===== config.mk =====
export PLATFORM = ihp-sg13g2
export DESIGN_NAME = mem_port_arbiter
export DESIGN_NICKNAME = d
export VERILOG_FILES = /design/src/rtl/mem_port_arbiter.sv
export SDC_FILE = /design/constraint.sdc
export NUM_CORES = 1
export LEC_CHECK = 0
export BUFFER_PORTS_ARGS = -buffer_cell sg13g2_buf_2
export CAP_MARGIN = 30
export CORE_ASPECT_RATIO = 0.6
export CORE_MARGIN = 20
export CORE_UTILIZATION = 53
export DETAILED_ROUTE_END_ITERATION = 8
export GPL_TIMING_DRIVEN = 0
export HOLD_SLACK_MARGIN = 0.08
export PLACE_DENSITY_LB_ADDON = 0.3
export SLEW_MARGIN = 20
export SYNTH_ARGS = -nofsm -noshare
export SYNTH_HDL_FRONTEND = slang
export SYNTH_SLANG_ARGS = --single-unit

===== constraint.sdc =====
create_clock -name CLK -period 2.9 [get_ports CLK]
set_input_delay 0.435 -clock CLK [delete_from_list [all_inputs] [get_ports CLK]]
set_output_delay 0.435 -clock CLK [all_outputs]
set_load 0.005 [all_outputs]

===== src/rtl/mem_port_arbiter.sv =====
// Shares one memory port between instruction fetch (IF) and data memory (DM) requesters.
// Optional macro ARB_ROUND_ROBIN_EN: alternate grants on IF/DM ties instead of fixed DM priority.
module mem_port_arbiter #(
  parameter int ADDR_W  = 32,
  parameter int DATA_W  = 32,
  parameter int TIMEOUT = 255
) (
  input  logic                CLK,
  input  logic                RST_N,
  input  logic                IF_REQ,
  input  logic [ADDR_W-1:0]   IF_ADDR,
  output logic                IF_DONE,
  output logic [DATA_W-1:0]   IF_RDATA,
  input  logic                DM_REQ,
  input  logic                DM_WE,
  input  logic [DATA_W/8-1:0] DM_BE,
  input  logic [ADDR_W-1:0]   DM_ADDR,
  input  logic [DATA_W-1:0]   DM_WDATA,
  output logic                DM_DONE,
  output logic [DATA_W-1:0]   DM_RDATA,
  output logic                ERR,
  output logic                MEM_REQ,
  output logic                MEM_WE,
  output logic [DATA_W/8-1:0] MEM_BE,
  output logic [ADDR_W-1:0]   MEM_ADDR,
  output logic [DATA_W-1:0]   MEM_WDATA,
  input  logic                MEM_ACK,
  input  logic [DATA_W-1:0]   MEM_RDATA,
  output logic                MEM_RDY,
  output logic                BUSY
);

  localparam int CNT_W = (TIMEOUT > 0) ? $clog2(TIMEOUT + 1) : 1;
  localparam logic [CNT_W-1:0] TMO_VAL = CNT_W'(TIMEOUT);

  typedef enum logic [1:0] {S_IDLE, S_BUSY, S_RESP} state_t;

  state_t           r_state;
  logic             r_owner_dm;
  logic [CNT_W-1:0] r_cnt;
  logic [CNT_W-1:0] w_cnt_nxt;
  logic             w_grant_dm;
  logic             w_timeout;

`ifdef ARB_ROUND_ROBIN_EN
  logic r_last_dm;
  // On a tie, the requester that did not own the previous access wins.
  assign w_grant_dm = DM_REQ && (!IF_REQ || !r_last_dm);
`else
  assign w_grant_dm = DM_REQ;
`endif

  assign w_cnt_nxt = r_cnt + CNT_W'(1);
  assign w_timeout = (TIMEOUT != 0) && (w_cnt_nxt == TMO_VAL);
  assign MEM_RDY   = !DM_REQ || DM_DONE;

  always_ff @(posedge CLK or negedge RST_N) begin
    if (!RST_N) begin
      r_state    <= S_IDLE;
      r_owner_dm <= 1'b0;
      r_cnt      <= '0;
`ifdef ARB_ROUND_ROBIN_EN
      r_last_dm  <= 1'b0;
`endif
      MEM_REQ    <= 1'b0;
      MEM_WE     <= 1'b0;
      MEM_BE     <= '0;
      MEM_ADDR   <= '0;
      MEM_WDATA  <= '0;
      IF_DONE    <= 1'b0;
      DM_DONE    <= 1'b0;
      IF_RDATA   <= '0;
      DM_RDATA   <= '0;
      ERR        <= 1'b0;
      BUSY       <= 1'b0;
    end else begin
      IF_DONE <= 1'b0;
      DM_DONE <= 1'b0;
      case (r_state)
        S_IDLE: begin
          if (IF_REQ || DM_REQ) begin
            r_owner_dm <= w_grant_dm;
`ifdef ARB_ROUND_ROBIN_EN
            r_last_dm  <= w_grant_dm;
`endif
            r_cnt      <= '0;
            MEM_REQ    <= 1'b1;
            BUSY       <= 1'b1;
            ERR        <= 1'b0;
            r_state    <= S_BUSY;
            if (w_grant_dm) begin
              MEM_WE    <= DM_WE;
              MEM_BE    <= DM_BE;
              MEM_ADDR  <= DM_ADDR;
              MEM_WDATA <= DM_WDATA;
            end else begin
              MEM_WE    <= 1'b0;
              MEM_BE    <= '1;
              MEM_ADDR  <= IF_ADDR;
              MEM_WDATA <= '0;
            end
          end
        end
        S_BUSY: begin
          r_cnt <= w_cnt_nxt;
          if (MEM_ACK || w_timeout) begin
            MEM_REQ <= 1'b0;
            ERR     <= !MEM_ACK;
            r_state <= S_RESP;
            if (r_owner_dm) begin
              DM_DONE  <= 1'b1;
              DM_RDATA <= MEM_ACK ? MEM_RDATA : '0;
            end else begin
              IF_DONE  <= 1'b1;
              IF_RDATA <= MEM_ACK ? MEM_RDATA : '0;
            end
          end
        end
        S_RESP: begin
          ERR     <= 1'b0;
          BUSY    <= 1'b0;
          r_state <= S_IDLE;
        end
        default: r_state <= S_IDLE;
      endcase
    end
  end

endmodule


After elaboration in Yosys (flattened, before gate mapping)

Index checks and enable logic that the tools add are counted.

Input bits: 138
Output and inout port bits: 139
Register bits: 149
Word-level logic and storage cells: 61

Bitwise gates (word level): 1
Add/subtract/negate cells: 1
Equal/unequal tests: 5
Reduce and logical (&&, ||, !) cells: 17
Mux-type cells: 23

Operators by type and width:

| cell                  | count |
|---|---|
| $mux W32              | 3 |
| $pmux W8 S2           | 1 |
| $reduce_and A3 Y1     | 4 |
| $mux W1               | 11 |
| $add A8 B1 Y8 const B | 1 |
| $eq A8 B8 Y1 const B  | 1 |
| $mux W8               | 1 |
| $reduce_and A2 Y1     | 4 |
| $mux W2               | 2 |
| $mux W4               | 1 |
| $ne A2 B2 Y1 const B  | 2 |
| $pmux W1 S2           | 2 |
| $pmux W2 S2           | 1 |
| $reduce_bool A2 Y1    | 2 |
| $logic_or A1 B1 Y1    | 3 |
| $pmux W1 S3           | 1 |
| $reduce_bool A3 Y1    | 1 |
| $eq A2 B1 Y1 const B  | 1 |
| $eq A2 B2 Y1 const B  | 1 |
| $logic_not A1 Y1      | 2 |
| $logic_not A2 Y1      | 1 |
| $not A1 Y1            | 1 |

Longest topological paths before layout

Gate-level depths: netlist of run 1.

Depth after elaboration: 5
Depth in mapped cells: 8

Least setup slack after synthesis of run 1

No wires, ideal clock.

Kind: input to output
From: input port DM_REQ
To: output port MEM_RDY
Arrival time: 0.930 ns
Cell stages on the path: 4
Slack: 1.535 ns
Data required time: 2.465 ns
Buffers on the path: 3
Cell sequence: buf_1 -> buf_1 -> buf_1 -> nand2b_1

Cells in the longest elaborated chain, start to end: 2

Ends and longest elaborated chain:

| what               | RTL line | RTL |
|---|---|---|
| from (decl)        | 14       | `input logic DM_REQ,` |
| $logic_not A1 Y1   | 55       | `assign MEM_RDY = !DM_REQ \|\| DM_DONE;` |
| $logic_or A1 B1 Y1 | 55       |  |
| to (decl)          | 29       | `output logic MEM_RDY,` |

No other way between the ends.

Worst setup path after layout of run 1

Same ends and word-level chain as after synthesis.

==> Flow_metrics.wiki, run 1 <==
{| class="wikitable"
! Metric !! Value
|-
| Outcome || finished, violations left
|-
| Violated checks || fanout limit
|-
| CP Max Fanout || 8
|-
| Nets || 1127
|-
| Area of the core || 0.02084 mm2
|-
| Max-cap violation count || 0
|-
| Die boundary width || 230.6 um
|-
| Average cell area after synthesis || 19.29 um2
|-
| Sum of overflow across all layers after global routing || 0
|-
| Layout area overhead || 39.15%
|-
| Post-detailed-placement half-perimeter wirelength || 26610 um
|-
| CTS tree || built
|-
| Worst-Skew Late Latency || 0.36 ns
|-
| Maximum clock path buffer count || 3
|-
| Clock net sink count || 149
|-
| Sequential fraction of the synthesis area || 0.6318
|-
| Total number of vias || 5908
|-
| Number of clock buffers inserted by TritonCTS || 49
|-
| Resized cells post-CTS || 0
|-
| Worst supply voltage drop on vdd || 0.009080 V
|-
| Count of pins over their slew limit || 0
|-
| Detailed-router iteration count before antenna repair || 4
|-
| Number of warnings issued by yosys || 1
|-
| Number of global-route vias before repair || 6191
|-
| Final setup violation count || 0
|-
| Number of DRC violations after detailed routing || 0
|-
| Arrival time worst endpoint || 1.44 ns
|-
| Kind of start point of the critical path || input pin
|-
| Final std cell area, no fill || 0.01608 mm2
|-
| Root Buffer || buf_8
|-
| # hold bufs at CTS || 0
|-
| Syn Inst Count || 599
|-
| Count of different cell masters after synthesis || 28
|-
| Worst Hold Class || in -> reg
|-
| Layout fillers || 846
|-
| Number of core rows || 29
|-
| Post-Route Skew || 0.004972 ns
|-
| Max frequency || 532.9 MHz
|-
| Pins over their fanout limit || 1
|-
| Static power due to leakage || 0.4405 uW
|-
| Boundary Pins || 277
|-
| Die outline area || 0.03560 mm2
|-
| Setup TNS after final layout || 0 ns
|-
| Most common cell after layout, fill and taps aside || buf_2
|-
| Post-CTS Setup Repair Bufs || 0
|-
| Detailed Route Iter0 Violations || 320
|-
| Share of post-route cells with drive strength above 1 || 0.3527
|-
| Tmin final || 1.877 ns
|-
| Capturing element type of the critical path || output pin
|-
| RSZ-0062 raised after global routing || no
|-
| Critical path required time || 2.47 ns
|-
| Most frequent cells in the layout || buf_2 (290), dfrbpq_1 (149), buf_1 (86)
|-
| Post-synthesis instance area || 0.01155 mm2
|-
| Worst slew margin relative to its limit || 0.8973
|-
| Actual transition at the worst max-transition pin || 0.2575 ns
|-
| Power Dens Cells || 545.5 mW/mm2
|-
| Die extent in y || 154.4 um
|-
| Initial Util || 0.5545
|-
| Number of antenna violations at the first check in global routing || 0
|-
| Remaining antenna violation count after routing || 0
|-
| Standard cell area after detailed placement || 0.01451 mm2
|-
| Portion of the clock cycle consumed by the worst path in the final layout || 0.6471
|-
| Drt total wl || 32660 um
|-
| Total of flip-flops plus latches after synthesis || 149
|-
| Post-synthesis net count || 737
|-
| Per-cell via count in the routed design || 5.920
|-
| Wire per inst || 32.72 um
|-
| Quantity of I/O buffers inserted on ports || 275
|-
| Total inserted antenna cells || 0
|-
| Tapcells inserted || 0
|-
| Register clock-pin slew on the reported worst setup and hold paths || 0.02 ns
|-
| First-pass GRT wire length || 48070 um
|-
| H-tree levels || 5
|-
| Pin count of the biggest net entering global routing || 17
|-
| Category of the most critical setup path || in -> out
|-
| GRT Total Usage || 0.1193
|-
| Hold Fails Final Rpt || 0
|-
| Global placement routability congestion || 0.6243
|}
area by class of cell:
class                      count  area (um2)  share of cell area
clock buffer                  49        1504             0.09356
clock inverter                11       59.88            0.003724
timing repair buffer         339        2959              0.1841
inverter                      50       272.2             0.01693
multi-input combinational    355        3516              0.2187
buffer                        45       466.3             0.02900
sequential                   149        7299              0.4540
cell families after synthesis:
| group | count (synthesis) | share of synthesized area |
|---|---|---|
| buf+inv | 95 | 0.06392 |
| mux | 2 | 0.003298 |
| simple gates | 169 | 0.1286 |
| flops | 149 | 0.6318 |
| compound gates | 184 | 0.1723 |
worst max-delay path, cell delays in order:
cell and delay, ns:
buf_1 0.12, buf_1 0.15, buf_1 0.17, buf_1 0.16
buf_1 0.22, nand2b_1 0.10, buf_2 0.09
routing by layer:
metal	up-vias	share of wire	global-route usage	routed length, um
Metal1	2911	-	-	-
Metal2	2838	0.55	0.3105	17830
Metal3	157	0.42	0.1793	13830
Metal4	2	0.031	0.004500	1005
Metal5	-	0.000092	0	3
per-stage QoR:
stage	power (uW)	instances	hold WS [ns]	util	worst slack, ns
6_report	8770	998	0.2559	0.7716	1.023
5_1_grt	9113	998	0.2298	0.7716	0.9033
4_1_cts	8794	998	0.2401	0.7716	0.9927
3_5_place_dp	6410	938	0.2749	0.6965	1.012
3_3_place_gp	6208	874	0.2724	0.6742	0.4831
2_1_floorplan	5174	599	0.2701	-	1.535
synthesized netlist by cell type, drive strengths merged:
cell type,n,share of area
a21o,66,0.073
a21oi,34,0.027
a221oi,1,0.0013
a22oi,43,0.040
and2,69,0.054
and3,1,0.0011
and4,1,0.0013
buf,45,0.040
dfrbpq,149,0.63
inv,50,0.024
mux2,2,0.0033
nand2,38,0.024
nand2b,5,0.0039
nand3,2,0.0016
nand4,2,0.0019
nor2,9,0.0057
nor2b,34,0.027
nor3,3,0.0030
nor4,2,0.0028
o21ai,40,0.031
or2,3,0.0027
power breakdown:
| part | total, uW | switching, uW | internal [uW] |
|---|---|---|---|
| Combinational | 2030 | 1020 | 1010 |
| Clock | 2380 | 734 | 1640 |
| Sequential | 4360 | 316 | 4050 |
| Total | 8770 | 2070 | 6700 |
registers in the layout, summed over array words and instances, names as in the netlist:
register and flops:
MEM_BE 4, r_owner_dm 1, MEM_WDATA 32, IF_RDATA 32, MEM_REQ 1, MEM_WE 1
MEM_ADDR 32, ERR 1, DM_RDATA 32, BUSY 1, r_cnt 8, DM_DONE 1
r_state 2, IF_DONE 1
final timing paths:
| path | start | endpoint | slack (ns) | cells past startpoint |
|---|---|---|---|---|
| max | DM_REQ | MEM_RDY | 1.02 | 7 |
| min | DM_BE[0] | MEM_BE[0] | 0.26 | 3 |
| max reg2reg | r_state[0] | MEM_ADDR[17] | 1.21 | 11 |
| min reg2reg | MEM_ADDR[5] | MEM_ADDR[5] | 0.28 | 2 |
| max in group asynchronous | RST_N | MEM_ADDR[20] | 1.81 | 4 |
| min in group asynchronous | RST_N | IF_RDATA[24] | 0.44 | 2 |
Note: power is estimated with default switching activity, not from simulation.
==> inputs of run 2 (changes only) <==
- CORE_UTILIZATION: 53 -> 50
- clock period: 2.9 -> 1.95 ns (I/O delays scaled with it)
==> run 2 against run 1 <==
  * The flow still finishes with violations (fanout limit)
  * Worst hold slack worse by 0.15 ns
  * Highest routed layer is now Metal4
  * Combinational power up 48%
  * Critical path depth up 4
  * Flip-flop and latch count unchanged
==> Flow_metrics.wiki, run 2 (synthesized netlist as in run 1, its figures left out) <==
{| class="wikitable"
! Metric !! Value
|-
| Pins over their fanout limit || 1 (unchanged)
|-
| Post-CTS Setup Repair Bufs || 0 (unchanged)
|-
| CP Max Fanout || 8 (unchanged)
|-
| Category of the most critical setup path || reg -> reg
|-
| Die outline area || 0.03727 mm2 (+4.7%)
|-
| Sum of overflow across all layers after global routing || 0 (unchanged)
|-
| Worst slew margin relative to its limit || 0.8895 (-0.007827)
|-
| Multi-input logic area || 0.003516 mm2 (unchanged)
|-
| Share of post-route cells with drive strength above 1 || 0.3527 (unchanged)
|-
| Boundary Pins || 277 (unchanged)
|-
| Number of buffers and inverters on the critical path || 7 (+1)
|-
| Post-detailed-placement half-perimeter wirelength || 25990 um (-2.3%)
|-
| Quantity of I/O buffers inserted on ports || 275 (unchanged)
|-
| Tmin final || 1.640 ns
|-
| Global placement routability congestion || 0.6074 (-2.7%)
|-
| Maximum clock path buffer count || 3 (unchanged)
|-
| Clock net sink count || 149 (unchanged)
|-
| R2r endpoint || MEM_ADDR[15]
|-
| Kind of start point of the critical path || flop
|-
| Worst setup endpoint || MEM_ADDR[15]
|-
| Violated checks || fanout limit
|-
| Number of core rows || 30 (+3.4%)
|-
| Nets || 1127 (unchanged)
|-
| Post-Route Skew || 0.005062 ns (+0.00008968 ns)
|-
| Post-route total power || 13000 uW (+48%)
|-
| Remaining antenna violation count after routing || 0 (unchanged)
|-
| Sequential cell area || 0.007299 mm2 (unchanged)
|-
| Setup TNS after final layout || 0 ns (unchanged)
|-
| Outcome || finished, violations left
|-
| # hold bufs at CTS || 0 (unchanged)
|-
| Total inserted antenna cells || 0 (unchanged)
|-
| Detailed Route Iter0 Violations || 265 (-17%)
|-
| Final setup violation count || 0 (unchanged)
|-
| Worst-Skew Late Latency || 0.36 ns (about the same)
|-
| Setup Slack @ Placement || 0.2452 ns (-0.7668 ns)
|-
| Setup ws final || 0.3101 ns (-0.7133 ns)
|-
| RSZ-0062 raised after global routing || no
|-
| Cell repeated most along the worst path || buf_2
|-
| Actual transition at the worst max-transition pin || 0.2771 ns (+0.01963 ns)
|-
| Drt total wl || 31690 um (-3.0%)
|-
| CTS tree || built
|-
| Number of DRC violations after detailed routing || 0 (unchanged)
|-
| First-pass GRT wire length || 46480 um (-3.3%)
|-
| H-tree levels || 5 (unchanged)
|-
| GRT Total Usage || 0.1114 (-0.007943)
|-
| Highest cell delay on the worst timing path || 0.20 ns (-0.02 ns)
|-
| Resized cells post-CTS || 0 (unchanged)
|-
| Most common cell after layout, fill and taps aside || buf_2
|-
| Arrival time worst endpoint || 1.87 ns (+0.43 ns)
|-
| Critical Path, Cell by Cell || buf_2 -> buf_1 -> nor2_1 -> nand2b_1 -> buf_2 -> buf_2 -> buf_1 -> buf_2 -> buf_1 -> nand2_1 -> o21ai_1
|-
| Cell count along the critical path || 11 (+4)
|-
| Max-cap violation count || 0 (unchanged)
|-
| Area of the core || 0.02221 mm2 (+6.6%)
|-
| Static power due to leakage || 0.5212 uW (+18%)
|-
| Worst setup startpoint || r_state[0]
|-
| Reg-to-reg slack, setup || 0.31 ns (-0.90 ns)
|-
| Worst reg-to-reg path cell count || 11 (unchanged)
|-
| Worst slack on hold paths || 0.1044 ns (-0.1516 ns)
|-
| Worst Hold Class || in -> reg
|-
| Hold Fails Final Rpt || 0 (unchanged)
|-
| Layout fillers || 976 (+15%)
|-
| Detailed-router iteration count before antenna repair || 4 (unchanged)
|-
| Worst supply voltage drop on vdd || 0.01309 V (+44%)
|-
| Initial Util || 0.5203 (-0.03425)
|-
| Portion of the clock cycle consumed by the worst path in the final layout || 0.8410
|-
| Wire per inst || 31.75 um (-3.0%)
|-
| Number of clock buffers inserted by TritonCTS || 49 (unchanged)
|-
| Cell at the slowest stage of the critical path || buf_1
|-
| Max frequency || 609.8 MHz
|-
| Count of pins over their slew limit || 0 (unchanged)
|-
| Die extent in y || 157.8 um (+2.2%)
|-
| Power Dens Cells || 808.6 mW/mm2 (+48%)
|-
| Per-cell via count in the routed design || 5.806 (-1.9%)
|-
| Layout area overhead || 39.15% (unchanged)
|-
| Cell family with the largest share of critical-path delay || buffers and inverters
|-
| Worst reg2reg path startpoint || r_state[0]
|-
| Capturing element type of the critical path || flop
|-
| Root Buffer || buf_8
|-
| Total number of vias || 5794 (-1.9%)
|-
| Critical path required time || 2.18 ns (-0.29 ns)
|-
| Register clock-pin slew on the reported worst setup and hold paths || 0.03 ns (about the same)
|-
| Most frequent cells in the layout || buf_2 (290), dfrbpq_1 (149), buf_1 (86)
|-
| Number of antenna violations at the first check in global routing || 0 (unchanged)
|-
| Pin count of the biggest net entering global routing || 17 (unchanged)
|-
| Number of global-route vias before repair || 6068 (-2.0%)
|-
| Die boundary width || 236.3 um (+2.4%)
|-
| Tapcells inserted || 0 (unchanged)
|}
[run 2: cell counts in the layout (fill, tap and decap cells not counted)]
Identical to the previous run, type by type.
[run 2: layout make-up]
class                      count  area share
inverter                      50     0.01693
sequential                   149      0.4540
buffer                        45     0.02900
timing repair buffer         339      0.1841
clock buffer                  49     0.09356
clock inverter                11    0.003724
multi-input combinational    355      0.2187
[run 2: report_power, final]
group	total, uW	internal, uW	switching [uW]
clock	3530	2450	1080
sequential	6470	6020	451
combinational	3010	1510	1500
total	13000	9970	3030
[run 2: tightest hold or removal path, stage by stage]
cell	delay, ns
buf_2	0.06
inv_1	0.03
a22oi_1	0.05
[run 2: worst min path at each step]
stage	startpoint	end	cells after the start
after floorplan	MEM_ADDR[0]	MEM_ADDR[0]	2
after global placement	MEM_ADDR[29]	MEM_ADDR[29]	2
after detailed placement	MEM_ADDR[5]	MEM_ADDR[5]	2
after CTS	DM_BE[1]	MEM_BE[1]	3
after global routing	DM_BE[3]	MEM_BE[3]	3
final	DM_BE[1]	MEM_BE[1]	3
[run 2: routing by layer]
metal / vias to the layer above / routed length, um / GRT usage
Metal1: 2921 / - / -
Metal2: 2764 / 17130 / 0.2833
Metal3: 109 / 13760 / 0.1741
Metal4: 0 / 796 / 0.001575
Metal5: - / 0 / 0
[run 2: through the flow]
step           cells    util  cell area, um2
4_1_cts          998  0.7239           16080
5_1_grt          998  0.7239           16080
3_5_place_dp     938  0.6535           14510
3_3_place_gp     874  0.6326           14050
2_1_floorplan    599       -           11550
6_report         998  0.7239           16080
==> inputs of run 3 (changes only) <==
- CORE_UTILIZATION: 50 -> 45
- clock period: 1.95 -> 1.4 ns (I/O delays scaled with it)
==> run 3 against run 2 <==
  * The run still ends with fanout limit unresolved
  * Global-route usage decreased by 0.21 points
  * Critical path depth decreased by 1
  * Die area increased by 8.7%
  * Worst setup slack got worse by 0.23 ns
  * Register-to-register slack got worse by 0.23 ns
  * Highest routed layer is now Metal5
==> Flow_metrics.wiki, run 3 (synthesized netlist as in run 1, its figures left out) <==
{| class="wikitable"
! Metric !! Value
|-
| Outcome || finished, violations left
|-
| Violated checks || fanout limit
|-
| Boundary Pins || 277 (unchanged)
|-
| Most common cell after layout, fill and taps aside || buf_2
|-
| Reg-to-reg slack, setup || 0.08 ns (-0.23 ns)
|-
| Max-cap violation count || 0 (unchanged)
|-
| Clock network power share || 0.268 (-0.003)
|-
| Total inserted antenna cells || 0 (unchanged)
|-
| Die boundary width || 246.9 um (+4.5%)
|-
| Share of post-route cells with drive strength above 1 || 0.3458 (-0.006868)
|-
| Maximum clock path buffer count || 3 (unchanged)
|-
| Root Buffer || buf_8
|-
| Setup ws final || 0.08315 ns (-0.2269 ns)
|-
| Number of buffers and inverters on the critical path || 7 (unchanged)
|-
| H-tree levels || 5 (unchanged)
|-
| Drt total wl || 33940 um (+7.1%)
|-
| Highest cell delay on the worst timing path || 0.17 ns (-0.03 ns)
|-
| Pin count of the biggest net entering global routing || 17 (unchanged)
|-
| Most frequent cells in the layout || buf_2 (304), dfrbpq_1 (148), dlygate4sd3_1 (95)
|-
| CP Max Fanout || 8 (unchanged)
|-
| Static power due to leakage || 0.6273 uW (+20%)
|-
| RSZ-0062 raised after global routing || no
|-
| Tmin final || 1.317 ns (-0.3231 ns)
|-
| Number of DRC violations after detailed routing || 0 (unchanged)
|-
| Worst setup startpoint || r_state[0]
|-
| Actual transition at the worst max-transition pin || 0.2508 ns (-0.02626 ns)
|-
| Detailed Route Iter0 Violations || 401 (+51%)
|-
| Fraction of power consumed by combinational cells || 0.243 (+0.012)
|-
| Layout fillers || 1077 (+10%)
|-
| Remaining antenna violation count after routing || 0 (unchanged)
|-
| Startpoint of the worst hold path || DM_ADDR[4]
|-
| Post-detailed-placement half-perimeter wirelength || 25350 um (-2.5%)
|-
| First-pass GRT wire length || 49700 um (+6.9%)
|-
| Worst Hold Class || in -> reg
|-
| Pins over their fanout limit || 1 (unchanged)
|-
| Hold Fails Final Rpt || 0 (unchanged)
|-
| Worst-Skew Late Latency || 0.36 ns (about the same)
|-
| GRT Total Usage || 0.1093 (-0.002127)
|-
| Worst reg2reg path startpoint || r_state[0]
|-
| Critical path required time || 1.62 ns (-0.56 ns)
|-
| Critical Path, Cell by Cell || buf_2 -> buf_4 -> nor2_2 -> nand2b_1 -> buf_2 -> buf_2 -> buf_4 -> buf_2 -> buf_2 -> o21ai_1
|-
| Setup Slack @ Placement || -0.2541 ns (-0.4993 ns)
|-
| Clock net sink count || 149 (unchanged)
|-
| Psw || 4293 uW (+42%)
|-
| Number of clock buffers inserted by TritonCTS || 49 (unchanged)
|-
| Die outline area || 0.04052 mm2 (+8.7%)
|-
| Arrival time worst endpoint || 1.54 ns (-0.33 ns)
|-
| Total number of vias || 6248 (+7.8%)
|-
| Quantity of I/O buffers inserted on ports || 275 (unchanged)
|-
| Number of antenna violations at the first check in global routing || 0 (unchanged)
|-
| Portion of the clock cycle consumed by the worst path in the final layout || 0.9406 (+0.09962)
|-
| Area of the core || 0.02497 mm2 (+12%)
|-
| Category of the most critical setup path || reg -> reg
|-
| Detailed-router iteration count before antenna repair || 5 (+1)
|-
| Fraction of power consumed by sequential logic || 0.489 (-0.009)
|-
| Int Power || 14120 uW (+42%)
|-
| Die extent in y || 164.1 um (+4.0%)
|-
| Post-layout util || 0.7103 (-0.01362)
|-
| Tapcells inserted || 0 (unchanged)
|-
| Sum of overflow across all layers after global routing || 0 (unchanged)
|-
| Cell family with the largest share of critical-path delay || buffers and inverters
|-
| Sw frac || 0.2331 (about the same)
|-
| Worst slew margin relative to its limit || 0.9000 (+0.01047)
|-
| Final setup violation count || 0 (unchanged)
|-
| CTS tree || built
|-
| Number of global-route vias before repair || 6517 (+7.4%)
|-
| Count of pins over their slew limit || 0 (unchanged)
|-
| Post-Route Skew || 0.005047 ns (-0.00001491 ns)
|-
| Max frequency || 759.4 MHz (+25%)
|-
| Wire per inst || 31.05 um (-2.2%)
|-
| Cell repeated most along the worst path || buf_2
|-
| Nets || 1222 (+8.4%)
|-
| Worst supply voltage drop on vdd || 0.02038 V (+56%)
|-
| Initial Util || 0.4628 (-0.05747)
|-
| Layout area overhead || 53.49%
|-
| Number of core rows || 32 (+6.7%)
|-
| Per-cell via count in the routed design || 5.716 (-1.5%)
|-
| Cell at the slowest stage of the critical path || dfrbpq_1
|-
| Kind of start point of the critical path || flop
|-
| Power Dens Cells || 1038 mW/mm2 (+28%)
|-
| Capturing element type of the critical path || flop
|-
| Register clock-pin slew on the reported worst setup and hold paths || 0.03 ns (about the same)
|-
| Global placement routability congestion || 0.5667 (-6.7%)
|}
[run 3: per-layer routing]
metal / GRT usage / up-vias / wire length (um)
Metal5: 0 / - / 3
Metal4: 0.004671 / 2 / 1646
Metal3: 0.1545 / 195 / 13340
Metal2: 0.2972 / 2951 / 18950
Metal1: - / 3100 / -
[run 3: path summary, 6_finish.rpt]
check                                    end  depth (start not counted)
worst max-delay path            MEM_ADDR[19]                         10
worst min-delay path             MEM_ADDR[4]                          3
worst max register to register  MEM_ADDR[19]                         10
worst min register to register  MEM_ADDR[31]                          2
max in group asynchronous       MEM_WDATA[3]                          4
min in group asynchronous        IF_RDATA[0]                          2
[run 3: area by class of cell]
class	instances	area [um2]	share of cell area
clock buffer	49	1504	0.08482
inverter	50	272.2	0.01535
clock inverter	11	59.88	0.003376
buffer	43	453.6	0.02558
multi-input combinational	355	3527	0.1989
timing repair buffer	436	4616	0.2603
sequential	149	7301	0.4117
[run 3: repair_timing]
action,CTS,global route
endpoints found under the setup margin,82,83
hold buffers,95,0
pin swaps,1,3
setup buffers,1,2
hold endpoints to repair,127,0
resized for setup,12,22
[run 3: power by group through the flow]
stage	registers (uW)	clock network [uW]	logic [uW]
floorplan	8950	0	1760
global placement	8970	0	3970
detailed placement	9000	0	4210
CTS	8970	4950	4420
global route	9130	5160	4900
finish	9000	4930	4480
[run 3: stage by stage]
step	hold slack (ns)	setup TNS, ns	cells	total power, uW	area, um2
CTS	0.08152	0	1093	18340	17660
detailed placement	0.2757	-8.454	937	13200	14510
global placement	0.2725	-128.24	874	12940	14050
global route	0.08286	0	1093	19180	17730
floorplan	0.2701	0	599	10720	11550
finish	0.07533	0	1093	18420	17730
[run 3: tightest hold or removal path, cell delays in order]
cell     delay, ns
buf_2         0.06
a21oi_1       0.08
o21ai_1       0.05
